[src/rtl/frame_reader_pkg.sv]
// Shared types and constants for the SDRAM frame reader.
package frame_reader_pkg;

  typedef enum logic [1:0] {
    IDLE  = 2'd0,
    FETCH = 2'd1,
    DRAIN = 2'd2
  } fr_state_t;

  localparam int unsigned FR_BYTES_PER_WORD = 2;
  localparam logic [1:0]  FR_BYTEENABLE     = 2'b11;

endpackage

[src/rtl/frame_reader_fifo.sv]
// 17-bit show-ahead FIFO ({sof, pixel}); the head entry is visible on rd_data
// whenever the FIFO is not empty.
module frame_reader_fifo
  import frame_reader_pkg::*;
#(
  parameter int DEPTH = 64
) (
  input  logic                       clk,
  input  logic                       rst,
  input  logic                       push,
  input  logic [16:0]                wr_data,
  input  logic                       pop,
  output logic [16:0]                rd_data,
  output logic [$clog2(DEPTH+1)-1:0] count,
  output logic                       full,
  output logic                       empty
);

  localparam int AW = $clog2(DEPTH);
  localparam int CW = $clog2(DEPTH+1);

  logic [16:0]   mem_q [DEPTH];
  logic [AW-1:0] wr_ptr_q, wr_ptr_d, rd_ptr_q, rd_ptr_d;
  logic [CW-1:0] count_q, count_d;
  logic          push_ok, pop_ok;

  assign empty   = (count_q == '0);
  assign full    = (count_q == CW'(DEPTH));
  assign count   = count_q;
  assign rd_data = mem_q[rd_ptr_q];

  // A full FIFO still takes a push when it is popped in the same cycle.
  assign pop_ok  = pop & ~empty;
  assign push_ok = push & (~full | pop_ok);

  always_comb begin
    wr_ptr_d = wr_ptr_q;
    rd_ptr_d = rd_ptr_q;
    count_d  = count_q;
    if (push_ok) wr_ptr_d = wr_ptr_q + AW'(1);
    if (pop_ok)  rd_ptr_d = rd_ptr_q + AW'(1);
    case ({push_ok, pop_ok})
      2'b10:   count_d = count_q + CW'(1);
      2'b01:   count_d = count_q - CW'(1);
      default: count_d = count_q;
    endcase
  end

  always_ff @(posedge clk or posedge rst) begin
    if (rst) begin
      wr_ptr_q <= '0;
      rd_ptr_q <= '0;
      count_q  <= '0;
    end else begin
      wr_ptr_q <= wr_ptr_d;
      rd_ptr_q <= rd_ptr_d;
      count_q  <= count_d;
    end
  end

  always_ff @(posedge clk) begin
    if (push_ok) mem_q[wr_ptr_q] <= wr_data;
  end

endmodule

[src/rtl/sdram_frame_reader.sv]
// Avalon-MM read master fetching one frame of RGB565 pixels into a local FIFO
// and streaming them out; reads are only issued when the FIFO has a slot reserved.
module sdram_frame_reader
  import frame_reader_pkg::*;
#(
  parameter logic [31:0] BASE_ADDR   = 32'h0000_0000,
  parameter int          H_PIXELS    = 640,
  parameter int          V_LINES     = 480,
  parameter int          FIFO_DEPTH  = 64,
  parameter int          MAX_PENDING = 8
) (
  input  logic        clk_clk,
  input  logic        reset_reset,
  input  logic        frame_start,
  output logic [31:0] m_address,
  output logic        m_read,
  input  logic        m_waitrequest,
  input  logic [15:0] m_readdata,
  input  logic        m_readdatavalid,
  output logic        m_burstcount,
  output logic [1:0]  m_byteenable,
  output logic        m_write,
  output logic [15:0] m_writedata,
  output logic        m_debugaccess,
  output logic [15:0] pix_data,
  output logic        pix_sof,
  output logic        pix_valid,
  input  logic        pix_ready,
  output logic        busy,
  output logic        rdv_error
);

  localparam int N   = H_PIXELS * V_LINES;
  localparam int WCW = $clog2(N+1);
  localparam int PW  = $clog2(MAX_PENDING+1);
  localparam int FCW = $clog2(FIFO_DEPTH+1);
  localparam int CW  = $clog2(FIFO_DEPTH+MAX_PENDING+2);

  fr_state_t      state_q, state_d;
  logic [WCW-1:0] word_q, word_d;
  logic [31:0]    addr_q, addr_d;
  logic           read_q, read_d;
  logic [PW-1:0]  pending_q, pending_d;
  logic           first_q, first_d;
  logic           err_q, err_d;

  logic           accept, stray, push, pop;
  logic [CW-1:0]  credit_sum;
  logic [16:0]    fifo_rd;
  logic [FCW-1:0] fifo_count;
  logic           fifo_full, fifo_empty;

  assign accept = read_q & ~m_waitrequest;
  assign stray  = m_readdatavalid & (pending_q == '0);
  assign push   = m_readdatavalid & ~stray;
  assign pop    = pix_valid & pix_ready;

  // Words already in the FIFO plus words owed to it; ignoring this cycle's pop
  // keeps the estimate conservative.
  assign credit_sum = CW'(fifo_count) + CW'(pending_q) + CW'(accept);

  always_comb begin
    state_d   = state_q;
    word_d    = word_q;
    addr_d    = addr_q;
    pending_d = pending_q;
    first_d   = first_q;
    err_d     = err_q | stray;
    read_d    = 1'b0;

    case ({accept, push})
      2'b10:   pending_d = pending_q + PW'(1);
      2'b01:   pending_d = pending_q - PW'(1);
      default: pending_d = pending_q;
    endcase
    if (push) first_d = 1'b0;

    case (state_q)
      IDLE: if (frame_start) begin
        state_d = FETCH;
        word_d  = '0;
        addr_d  = BASE_ADDR;
        first_d = 1'b1;
      end
      FETCH: if (accept) begin
        word_d = word_q + WCW'(1);
        addr_d = addr_q + 32'(FR_BYTES_PER_WORD);
        if (word_q == WCW'(N-1)) state_d = DRAIN;
      end
      DRAIN: if (pending_d == '0) state_d = IDLE;
      default: state_d = IDLE;
    endcase

    // A stalled request is held as-is; otherwise decide on the next request.
    if (read_q & m_waitrequest)
      read_d = 1'b1;
    else
      read_d = (state_d == FETCH) && (credit_sum < CW'(FIFO_DEPTH))
            && (pending_d < PW'(MAX_PENDING)) && ~fifo_full;
  end

  always_ff @(posedge clk_clk or posedge reset_reset) begin
    if (reset_reset) begin
      state_q   <= IDLE;
      word_q    <= '0;
      addr_q    <= BASE_ADDR;
      read_q    <= 1'b0;
      pending_q <= '0;
      first_q   <= 1'b0;
      err_q     <= 1'b0;
    end else begin
      state_q   <= state_d;
      word_q    <= word_d;
      addr_q    <= addr_d;
      read_q    <= read_d;
      pending_q <= pending_d;
      first_q   <= first_d;
      err_q     <= err_d;
    end
  end

  frame_reader_fifo #(.DEPTH(FIFO_DEPTH)) u_fifo (
    .clk     (clk_clk),
    .rst     (reset_reset),
    .push    (push),
    .wr_data ({first_q, m_readdata}),
    .pop     (pop),
    .rd_data (fifo_rd),
    .count   (fifo_count),
    .full    (fifo_full),
    .empty   (fifo_empty)
  );

  assign pix_valid = ~fifo_empty;
  assign pix_data  = fifo_empty ? 16'h0000 : fifo_rd[15:0];
  assign pix_sof   = ~fifo_empty & fifo_rd[16];

  assign m_address     = addr_q;
  assign m_read        = read_q;
  assign m_burstcount  = 1'b1;
  assign m_byteenable  = FR_BYTEENABLE;
  assign m_write       = 1'b0;
  assign m_writedata   = 16'h0000;
  assign m_debugaccess = 1'b0;
  assign busy          = (state_q != IDLE);
  assign rdv_error     = err_q;

endmodule

[config.mk]
export PLATFORM = asap7
export DESIGN_NAME = sdram_frame_reader
export DESIGN_NICKNAME = d
export VERILOG_FILES = /design/src/rtl/frame_reader_pkg.sv /design/src/rtl/frame_reader_fifo.sv /design/src/rtl/sdram_frame_reader.sv
export SDC_FILE = /design/constraint.sdc
export NUM_CORES = 1
export LEC_CHECK = 0
export BUFFER_PORTS_ARGS = -buffer_cell BUFx4_ASAP7_75t_R
export CAP_MARGIN = 20
export CORE_AREA = 1 1 35.5 35.7
export CORNER = BC
export DETAILED_ROUTE_END_ITERATION = 10
export DIE_AREA = 0 0 36.5 36.7
export HOLD_SLACK_MARGIN = 6.0
export PLACE_DENSITY = 0.92
export SLEW_MARGIN = 20
export SYNTH_ARGS = -nofsm -noshare
export SYNTH_HDL_FRONTEND = slang
export SYNTH_SLANG_ARGS = --single-unit
[constraint.sdc]
# times in ps, capacitances in fF
create_clock -name clk_clk -period 650 [get_ports clk_clk]
set_clock_uncertainty 20 [all_clocks]
set_input_delay 32.5 -clock clk_clk [delete_from_list [all_inputs] [get_ports clk_clk]]
set_output_delay 32.5 -clock clk_clk [all_outputs]
set_load 2 [all_outputs]
Yosys cells after proc, flatten, opt, wreduce, memory -nomap -nowiden
Memory sizes are Yosys's and may differ from the RTL's.
Cells that the tools add are included.
{"block": "op_classes", "reduce_logical": 11, "n_eq_ne": 11, "order_cmp": 2, "n_mux": 20, "n_bitwise": 14, "addsub": 10}
{"op": "32-bit 2-to-1 mux", "count": 2}
{"op": "32-bit case mux with 2 select lines", "count": 1}
{"op": "19-bit 2-to-1 mux", "count": 2}
{"op": "19-bit case mux with 2 select lines", "count": 1}
{"op": "32-bit by 2-bit adder with 32-bit output, second input constant", "count": 1}
{"op": "19-bit by 1-bit adder with 19-bit output, second input constant", "count": 1}
{"op": "19-bit == test, second input constant", "count": 1}
{"op": "16-bit 2-to-1 mux", "count": 1}
{"op": "7-bit case mux with 2 select lines", "count": 1}
{"op": "6-bit by 1-bit adder with 6-bit output, second input constant", "count": 2}
{"op": "1-bit AND", "count": 8}
{"op": "2-bit by 1-bit == test with 1-bit output, second input constant", "count": 4}
{"op": "4-bit zero test", "count": 2}
{"op": "2-bit 2-to-1 mux", "count": 4}
{"op": "4-bit case mux with 2 select lines", "count": 1}
{"op": "7-bit by 1-bit adder with 7-bit output", "count": 1}
{"op": "7-bit by 1-bit adder with 7-bit output, second input constant", "count": 1}
{"op": "7-bit by 4-bit adder with 7-bit output", "count": 1}
{"op": "7-bit == test, second input constant", "count": 1}
{"op": "7-bit zero test", "count": 1}
{"op": "7-bit < comparator, second input constant", "count": 1}
{"op": "7-bit by 1-bit subtractor with 7-bit output, second input constant", "count": 1}
{"op": "2-bit == test, second input constant", "count": 3}
{"op": "1-bit 2-to-1 mux", "count": 6}
{"op": "11 further kinds", "count": 20}
{"block": "totals", "n_memories": 1, "ramBits": 1088, "wordCells": 79, "in_bits": 22, "ff_bits": 79}
{"memory": "u_fifo.mem_q", "depth": 64, "width": 17, "rd": 1, "rd_clocked_by_memory_dff": 0, "write_ports": 1, "line": "frame_reader_fifo.sv:22", "text": "logic [16:0] mem_q [DEPTH];"}

Logic depth before layout (Yosys ltp)
Gate-level depths: netlist of run 1.
{"block": "logic_depth", "word_depth": 14, "mapped_depth": 11}

Modules after synthesis
From an unflattened synthesis of run 1, not the netlist that was laid out.
{"block": "unflattened", "cells_unflattened": 6202, "hier_area_um2": 796.782}
{"mod": "frame_reader_fifo", "seq_area_each_um2": 324.463, "area_per_inst_um2": 742.224, "instances": 1, "cells_per_inst": 5794}
{"mod": "sdram_frame_reader", "seq_area_each_um2": 22.366, "area_per_inst_um2": 54.558, "instances": 1, "cells_per_inst": 408}

Worst setup path before layout of run 1
Ideal clock, no wire load.
{"block": "synth_path", "path_kind": "register to register", "start": "register pending_q[0]", "end": "register u_fifo.count_q[6], in the netlist u_fifo.count[6]", "path_slack_ps": 369.6, "required_time_ps": 615.3, "setup_time_ps": 14.7, "n_path_buf": 3, "arrival_ps": 245.7, "stages_incl_launch_ff": 11, "period_less_slack_ps": 280.4, "path_cell_list": "DFFASRHQNx1 -> BUFx3 -> AND4x2 -> OR2x6 -> BUFx6f -> AND3x1 -> BUFx2 -> FAx1 -> AND3x1 -> AO32x1 -> XNOR2x2"}
{"block": "synth_via", "elab_chain_cells": 7, "word_cells_on_any_way": 9}
{"item": "start: declaration", "line": "sdram_frame_reader.sv:43", "text": "logic [PW-1:0] pending_q, pending_d;"}
{"item": "start signal: assignment", "line": "sdram_frame_reader.sv:116", "text": "pending_q <= pending_d;"}
{"item": "4-bit zero test (*)", "line": "sdram_frame_reader.sv:54", "text": "assign stray = m_readdatavalid & (pending_q == '0);"}
{"item": "1-bit AND (*)", "line": "sdram_frame_reader.sv:54"}
{"item": "1-bit NOT (*)", "line": "sdram_frame_reader.sv:55", "text": "assign push = m_readdatavalid & ~stray;"}
{"item": "1-bit AND (*)", "line": "sdram_frame_reader.sv:55"}
{"item": "1-bit AND (*)", "line": "frame_reader_fifo.sv:34", "text": "assign push_ok = push & (~full | pop_ok);"}
{"item": "2-bit by 1-bit == test with 1-bit output / 2-bit == test (equally long branches)", "line": "frame_reader_fifo.sv:42", "text": "case ({push_ok, pop_ok})"}
{"item": "7-bit case mux with 2 select lines / 2-bit nonzero test (equally long branches)"}
{"item": "end signal: assignment", "line": "frame_reader_fifo.sv:57", "text": "count_q <= count_d;"}
{"item": "end: declaration", "line": "frame_reader_fifo.sv:24", "text": "logic [CW-1:0] count_q, count_d;"}
Every way passes the cells marked *; elsewhere a longest branch is shown, timed or not.
A chain may end at the register's enable or synchronous reset.

Worst setup path in the final report of run 1
{"block": "layout_path", "start": "register u_fifo.rd_ptr_q[1]", "end": "output pix_data[3]"}
{"block": "layout_via", "elab_chain_cells": 2}
{"item": "start: declaration", "line": "frame_reader_fifo.sv:23", "text": "logic [AW-1:0] wr_ptr_q, wr_ptr_d, rd_ptr_q, rd_ptr_d;"}
{"item": "start signal: assignment", "line": "frame_reader_fifo.sv:56", "text": "rd_ptr_q <= rd_ptr_d;"}
{"item": "memory read 64 x 17 bit"}
{"item": "16-bit 2-to-1 mux", "line": "sdram_frame_reader.sv:135", "text": "assign pix_data = fifo_empty ? 16'h0000 : fifo_rd[15:0];"}
{"item": "end: declaration", "line": "sdram_frame_reader.sv:25", "text": "output logic [15:0] pix_data,"}
No other way between the ends.

==> reports/qor.yml, run 1 <==
outcome:
  status: "complete, no violations"
global_route:
  grt_pass1_vias: 47290
  grt_usage_pct: 14.93
  grt_max_degree: 114
  grt_overflow: 0
  grt_pass1_wl_um: 25930
synth:
  yosys_warnings: 1
  synth-seq-cells: 1166
  synth_cell_types: 47
  synth.area.top_cells: "DFFHQNx1, NAND2x1, OA21x2, AO21x1, NOR2x1"
  yosysSeqAreaShare_pct: 43.94
  netlist_instances: 6062
  synth.largest_area_cell: "DFFHQNx1"
  yosysMostFrequentCell: "NAND2x1"
  synthArstFlopShare_pct: 6.690
  synth_top_area_share_pct: 40.19
  avgSynthCellArea_um2: 0.1302
  yosys-top-cells-count: "NAND2x1, DFFHQNx1, AO21x1"
  synthesis.area_um2: 789.3
  ys.flop_type: "DFFHQNx1"
timing:
  hold_viol_final: 0
  fmax_mhz: 1699
  setup_viol: 0
  slew-limit-headroom_pct: 7.701
  rsz0062_at_grt: "false"
  tns_ps: 0
  drv_slew: 0
  period_minus_slack_ps: 588.6
  worst_pin_slew_ps: 295.4
  fin_crit_sh_pct: 90.56
drt:
  dr.pass1.iters: 4
  wl_m4_um: 2769
  wire_per_inst_um: 2.759
  top_layer_used: "M7"
  m3WireLength_um: 8609
  vias: 53200
  ant_nets: 0
  drt-total-wl_um: 17200
  drc: 0
  m2_length_um: 5431
  routed_via_density: 8.531
  drt_iter0_drc: 1427
placed_design:
  port_buffers: 73
  dp_hpwl_um: 9979
  place.gp.congestion: 0.5871
  dp_cells: 6021
finish:
  n_antenna_cell: 0
  drive_gt1_share_pct: 24.24
  nFillCells: 5244
  final_cells: 6236
  multiInputGateArea_um2: 380.0
  nNetsFinal: 5892
  synthToLayoutAreaGrowth_pct: 2.176
  seq_area_um2: 346.8
clock_network:
  cts_tree: "done"
  numCtsBuffers: 55
  h-tree-depth: 2
  clock-sinks: 1166
  clkLatencyLatePin_ps: 86
  clk_pin_slew_ps: 20
  cts_setup_buffers: 0
  root_buffer: "BUFx8"
  clock_path_buffers: 3
setup_path:
  arrival_ps: 536
  crit_type: "flop to output port"
  path_delay_family: "buffers and inverters"
  crit_buf_inv: 3
  worst_setup_path_end_kind: "output port"
  path_cells: "BUFx3 > BUFx6f > NAND2x1 > AO33x2 > OR5x1 > AND4x1 > AO22x1 > BUFx4"
  worst_setup_path_start_kind: "flop"
  critPathSlowestCell: "DFFASRHQNx1"
  critPathMaxFanout: 94
  crit_path_max_incr_delay_ps: 85
  required_ps: 598
job:
  maxCapViolations: 0
floorplanning:
  start_util_pct: 66.29
  io_pins: 96
  dieWidth_um: 36.50
  fp.dieH_um: 36.70
  die_area_mm2: 0.001340
  num_rows: 128
  core_area_mm2: 0.001191
pwr:
  power_w: 0.01393
  p_per_area_mw_per_mm2: 17280
  vdd_drop_max_v: 0.007021
  p_leak_nw: 496.6
hold_path:
  hp-class: "input pin to flop"
==> final timing paths <==
path	from	depth (start not counted)	endpoint	slack, ps
hold / removal	m_readdata[9]	5	u_fifo.mem_q[24][9]$_DFFE_PP_	9
max in group asynchronous	reset_reset	8	u_fifo.wr_ptr_q[0]$_DFFE_PP0P_	533
hold reg to reg	u_fifo.mem_q[1][16]$_DFFE_PP_	1	u_fifo.mem_q[1][16]$_DFFE_PP_	19
setup reg to reg	pending_q[0]$_DFF_PP0_	8	u_fifo.mem_q[55][9]$_DFFE_PP_	271
min in group asynchronous	reset_reset	8	m_address[25]$_DFFE_PP0P_	13
setup / recovery	u_fifo.rd_ptr_q[1]$_DFFE_PP0P_	8	pix_data[3]	61
==> logic make-up (layout without fill, tap and decap cells) <==
kind of cell | count (synthesis) | count (layout) | share of synthesized area [%]
AOI/OAI and AO/OA | 1590 | 1590 | 20.91
xor gates and xnor gates | 38 | 38 | 0.7758
adders and majority gates | 2 | 2 | 0.05172
buffers and inverters | 947 | 702 | 7.928
DFF | 1166 | 1166 | 43.94
other | 2 | 100 | 0.01108
and+or+nand+nor | 2317 | 2317 | 26.38
==> placed cells by master, fill, tap and decap left out, drive strengths merged, types with 2 or more instances in the layout <==
cell type	count
NAND2	1323
DFFHQN	1088
NOR2	598
AO21	593
OA21	519
INV	372
BUF	329
OA211	277
AO33	134
OR4	124
TIEHI	81
DFFASRHQN	78
OR3	61
AND2	47
OR5	42
AND3	42
OR2	38
AND4	37
XNOR2	29
OAI21	22
AOI21	19
TIELO	19
AO22	17
XOR2	9
AND5	4
AO32	3
AOI22	2
FA	2
==> layer usage <==
| layer | up-vias | global-route usage, % |
|---|---|---|
| M6 | 2 | 0.004583 |
| M7 | - | 0.1447 |
| M1 | 19650 | - |
| M2 | 28940 | 34.17 |
| M3 | 4295 | 31.88 |
| M5 | 11 | 2.403 |
| M4 | 301 | 3.927 |
==> cell type report <==
cell class / count / area share (%)
multi-input cells: 3947 / 47.11
flip-flops and latches: 1166 / 43.00
repair buffers: 245 / 3.129
clock buffers: 84 / 2.873
inverters: 353 / 1.925
well taps: 321 / 1.161
tie cells: 100 / 0.5423
clock inverters: 20 / 0.2549
==> flip-flops by register name, summed over array words and instances (netlist names), 2 cells and up <==
| signal | count |
|---|---|
| word_q | 19 |
| u_fifo.count | 7 |
| u_fifo.rd_ptr_q | 6 |
| u_fifo.mem_q | 1088 |
| state_q | 2 |
| pending_q | 4 |
| m_address | 31 |
| u_fifo.wr_ptr_q | 6 |
==> repair_timing <==
action | 4_1_cts | 5_1_grt
gates resized for setup | 0 | 0
endpoints found under the hold margin | 1008 | 0
hold buffers | 100 | 0
==> metrics by stage <==
stage	hold WS, ps	util [%]	cell area (µm²)	setup slack, ps
global placement	17.54	64.53	768.4	218.1
detailed placement	18.59	64.80	771.6	212.6
finish	9.171	67.74	806.5	61.39
CTS	7.727	67.53	804.1	115.5
floorplan	14.14	-	793.6	369.6
global route	8.203	67.74	806.5	83.16
==> power by group <==
| part | switching [W] | internal [W] | leakage, nW | total [W] |
|---|---|---|---|---|
| Combinational | 0.00272 | 0.00314 | 307 | 0.00587 |
| Clock | 0.000966 | 0.00104 | 24.5 | 0.00200 |
| Sequential | 0.00111 | 0.00495 | 165 | 0.00606 |
| Total | 0.00480 | 0.00913 | 497 | 0.0139 |
==> worst min-delay path, delay by kind of cell <==
family,cells,cell delay [ps]
AO/OA/AOI/OAI,1,25
buffers and inverters,4,60
(Power assumes the default switching activity.)
==> run 2: changes to the inputs <==
--- a/config.mk
+++ b/config.mk
@@ -5,12 +5,13 @@
 export SDC_FILE = /design/constraint.sdc
 export NUM_CORES = 1
 export LEC_CHECK = 0
+export ABC_AREA = 1
 export BUFFER_PORTS_ARGS = -buffer_cell BUFx4_ASAP7_75t_R
 export CAP_MARGIN = 20
-export CORE_AREA = 1 1 35.5 35.7
+export CORE_AREA = 1 1 35.8 36
 export CORNER = BC
 export DETAILED_ROUTE_END_ITERATION = 10
-export DIE_AREA = 0 0 36.5 36.7
+export DIE_AREA = 0 0 36.8 37
 export HOLD_SLACK_MARGIN = 6.0
 export PLACE_DENSITY = 0.92
 export SLEW_MARGIN = 20
==> run 2 against run 1 <==
Synthesized cell count up 1.6%. Worst hold slack better by 2.2 ps. First-iteration DRC count down 6.0%. Wire length up 8.5%. Largest power group is now combinational logic. Combinational power up 18%. Critical endpoint is now pix_data[2]. Highest routed layer is now M6.
==> reports/qor.yml, run 2 <==
global_route:
  grt_pass1_vias: 49230  # was 47290
  grt_pass1_wl_um: 27820  # was 25930 µm
  grt_overflow: 0  # unchanged
  grt_max_degree: 145  # was 114
  grt_usage_pct: 16.03  # was 14.93%
clock_network:
  h-tree-depth: 2  # unchanged
  numCtsBuffers: 57  # was 55
  cts_setup_buffers: 0  # unchanged
  root_buffer: "BUFx8"  # unchanged
  clock-sinks: 1166  # unchanged
  clk_pin_slew_ps: 21  # was 20 ps
  clkLatencyLatePin_ps: 93  # was 86 ps
  cts_tree: "done"  # unchanged
  clock_path_buffers: 3  # unchanged
finish:
  layout_commonest_cell: "AO21x1"  # was NAND2x1
  nFillCells: 5288  # was 5244
  seq_area_um2: 346.8  # unchanged
  top_register: "u_fifo.mem_q"  # unchanged
  drive_gt1_share_pct: 19.81  # was 24.24%
  nNetsFinal: 6056  # was 5892
  final_cells: 6402  # was 6236
  largest_reg_flops: 1088  # unchanged
  synthToLayoutAreaGrowth_pct: 3.683  # was 2.176%
  multiInputGateArea_um2: 402.2  # was 380.0 µm²
  mostFrequentLayoutCells: "AO21x1, DFFHQNx1, NAND2x1"  # was NAND2x1, DFFHQNx1, AO21x1
  n_antenna_cell: 0  # unchanged
setup_path:
  arrival_ps: 523  # was 536 ps
  worst_setup_path_end_kind: "output port"  # unchanged
  worst_setup_path_start_kind: "flop"  # unchanged
  required_ps: 598  # about the same
  crit_type: "flop to output port"  # unchanged
  critPathMaxFanout: 106  # was 94
pwr:
  pwr-share-clk_pct: 14.1  # was 14.4%
  p_leak_nw: 507.1  # was 496.6 nW
  power_switching_share_pct: 36.75  # was 34.46%
  pwr-share-comb_pct: 48.0  # was 42.1%
  p_per_area_mw_per_mm2: 17260  # was 17280 mW/mm²
  vdd_drop_max_v: 0.008079  # was 0.007021 V
  switchingPower_w: 0.005294  # was 0.004802 W
  p_int_w: 0.009111  # was 0.009132 W
  seqPwrFrac_pct: 38.0  # was 43.5%
drt:
  drt-total-wl_um: 18660  # was 17200 µm
  ant_nets: 0  # unchanged
  dr.pass1.iters: 4  # unchanged
  routed_via_density: 8.772  # was 8.531
  top_layer_used: "M6"  # was M7
  wire_per_inst_um: 2.915  # was 2.759 µm
  m3WireLength_um: 9011  # was 8609 µm
  vias: 56160  # was 53200
  drt_iter0_drc: 1341  # was 1427
  drc: 0  # unchanged
  wl_m4_um: 3342  # was 2769 µm
  m2_length_um: 5862  # was 5431 µm
synth:
  synthArstFlopShare_pct: 6.690  # unchanged
  synth.largest_area_cell: "DFFHQNx1"  # unchanged
  yosysMostFrequentCell: "AO21x1"  # was NAND2x1
  yosys-top-cells-count: "AO21x1, DFFHQNx1, NAND2x1"  # was NAND2x1, DFFHQNx1, AO21x1
  synthesis.area_um2: 804.9  # was 789.3 µm²
  synth.area.top_cells: "DFFHQNx1, AO21x1, NAND2x1, OA21x2, AOI21x1"  # was DFFHQNx1, NAND2x1, OA21x2, AO21x1, NOR2x1
  yosysSeqAreaShare_pct: 43.09  # was 43.94%
  synth_top_area_share_pct: 39.42  # was 40.19%
  netlist_instances: 6159  # was 6062
  yosys_warnings: 1  # unchanged
  avgSynthCellArea_um2: 0.1307  # was 0.1302 µm²
  ys.flop_type: "DFFHQNx1"  # unchanged
  synth_cell_types: 39  # was 47
  synth-seq-cells: 1166  # unchanged
timing:
  rsz0062_at_grt: "false"  # unchanged
  fin_crit_sh_pct: 88.51  # was 90.56%
  tns_ps: 0  # unchanged
  hold_slack_ps: 11.37  # was 9.171 ps
  worst_pin_slew_ps: 282.7  # was 295.4 ps
  slew-limit-headroom_pct: 11.65  # was 7.701%
  fmax_mhz: 1738  # was 1699 MHz
  hold_viol_final: 0  # unchanged
  period_minus_slack_ps: 575.3  # was 588.6 ps
  setup_viol: 0  # unchanged
  drv_slew: 0  # unchanged
placed_design:
  port_buffers: 73  # unchanged
  dp_cells: 6152  # was 6021
  dp_hpwl_um: 10890  # was 9979 µm
  place.gp.congestion: 0.5878  # was 0.5871
floorplanning:
  dieWidth_um: 36.80  # was 36.50 µm
  core_area_mm2: 0.001209  # was 0.001191 mm²
  io_pins: 96  # unchanged
  num_rows: 129  # was 128
  die_area_mm2: 0.001362  # was 0.001340 mm²
  fp.dieH_um: 37  # was 36.70 µm
  start_util_pct: 66.55  # was 66.29%
job:
  maxCapViolations: 0  # unchanged
outcome:
  status: "complete, no violations"  # unchanged
hold_path:
  hp-class: "input pin to flop"  # unchanged
run 2: changes by cell type in the layout (fill, tap and decap cells not counted), sizes merged, moves of 169 or more:
cell,before,now
NOR2,598,374
OA21,519,709
AOI21,19,379
OAI21,22,263
NAND2,1323,882
AO21,593,1440
INV,372,203
OA211,277,1
run 2: area by class of cell:
cell class | instances | share of cell area [%]
tie cells | 100 | 0.5241
flip-flops and latches | 1166 | 41.56
clock inverters | 17 | 0.3686
inverters | 192 | 1.040
multi-input cells | 4205 | 48.19
clock buffers | 89 | 2.802
repair buffers | 310 | 4.384
well taps | 323 | 1.129
run 2: final timing paths:
| kind | start | slack [ps] | endpoint | cells past startpoint |
|---|---|---|---|---|
| setup / recovery | u_fifo.rd_ptr_q[1]$_DFFE_PP0P_ | 75 | pix_data[2] | 11 |
| max in group asynchronous | reset_reset | 505 | u_fifo.wr_ptr_q[5]$_DFFE_PP0P_ | 11 |
| hold reg to reg | word_q[0]$_DFFE_PP0P_ | 20 | word_q[0]$_DFFE_PP0P_ | 1 |
| hold / removal | m_readdata[0] | 11 | u_fifo.mem_q[29][0]$_DFFE_PP_ | 5 |
| min in group asynchronous | reset_reset | 15 | u_fifo.count[5]$_DFFE_PP0P_ | 9 |
| setup reg to reg | pending_q[0]$_DFF_PP0_ | 209 | u_fifo.mem_q[43][9]$_DFFE_PP_ | 9 |
run 2: cell families (layout without fill, tap and decap cells):
group,count (synthesis),in the layout,share of synthesized area [%]
AO/OA/AOI/OAI,2799,2799,34.10
adder cells (fa/ha/maj),2,2,0.05072
AND/OR/NAND/NOR,1381,1381,15.36
flip-flops,1166,1166,43.09
XOR/XNOR,23,23,0.4583
other,2,100,0.01087
buffers and inverters,786,608,6.931
run 2: power groups by stage:
stage	clock network, W	registers, W	logic (W)
floorplan	0	0.00545	0.00594
CTS	0.00201	0.00546	0.00675
detailed placement	0	0.00556	0.00670
global placement	0	0.00554	0.00664
global route	0.00208	0.00552	0.00710
finish	0.00203	0.00547	0.00691
run 2: timing repair:
item | CTS | global route
hold endpoints to repair | 1000 | 0
gates resized for setup | 0 | 0
hold buffers | 104 | 0
run 2: routing by layer:
metal	up-vias	track usage, %
M1	20310	-
M2	30470	37.10
M3	5019	32.59
M4	348	6.026
M5	10	2.621
M6	0	0
M7	-	0
run 2: metrics by stage:
step | total power, W | cell area, µm² | util, % | setup WS (ps)
6_report | 0.01441 | 834.5 | 69.00 | 74.66
5_1_grt | 0.01470 | 834.5 | 69.00 | 72.53
4_1_cts | 0.01423 | 825.9 | 68.29 | 112.0
3_5_place_dp | 0.01226 | 791.9 | 65.48 | 211.9
3_3_place_gp | 0.01218 | 785.3 | 64.93 | 213.2
2_1_floorplan | 0.01139 | 809.1 | - | 361.1
run 2: worst max-delay path, stage by stage, from the launching register on:
cell         delay [ps]
DFFASRHQNx1          53
BUFx6f               39
BUFx6f               43
BUFx16f              30
AO21x1               35
AO21x1               18
AOI21x1              11
OAI21x1              17
AOI21x1              19
OAI21x1              16
AOI21x1              15
BUFx4                27
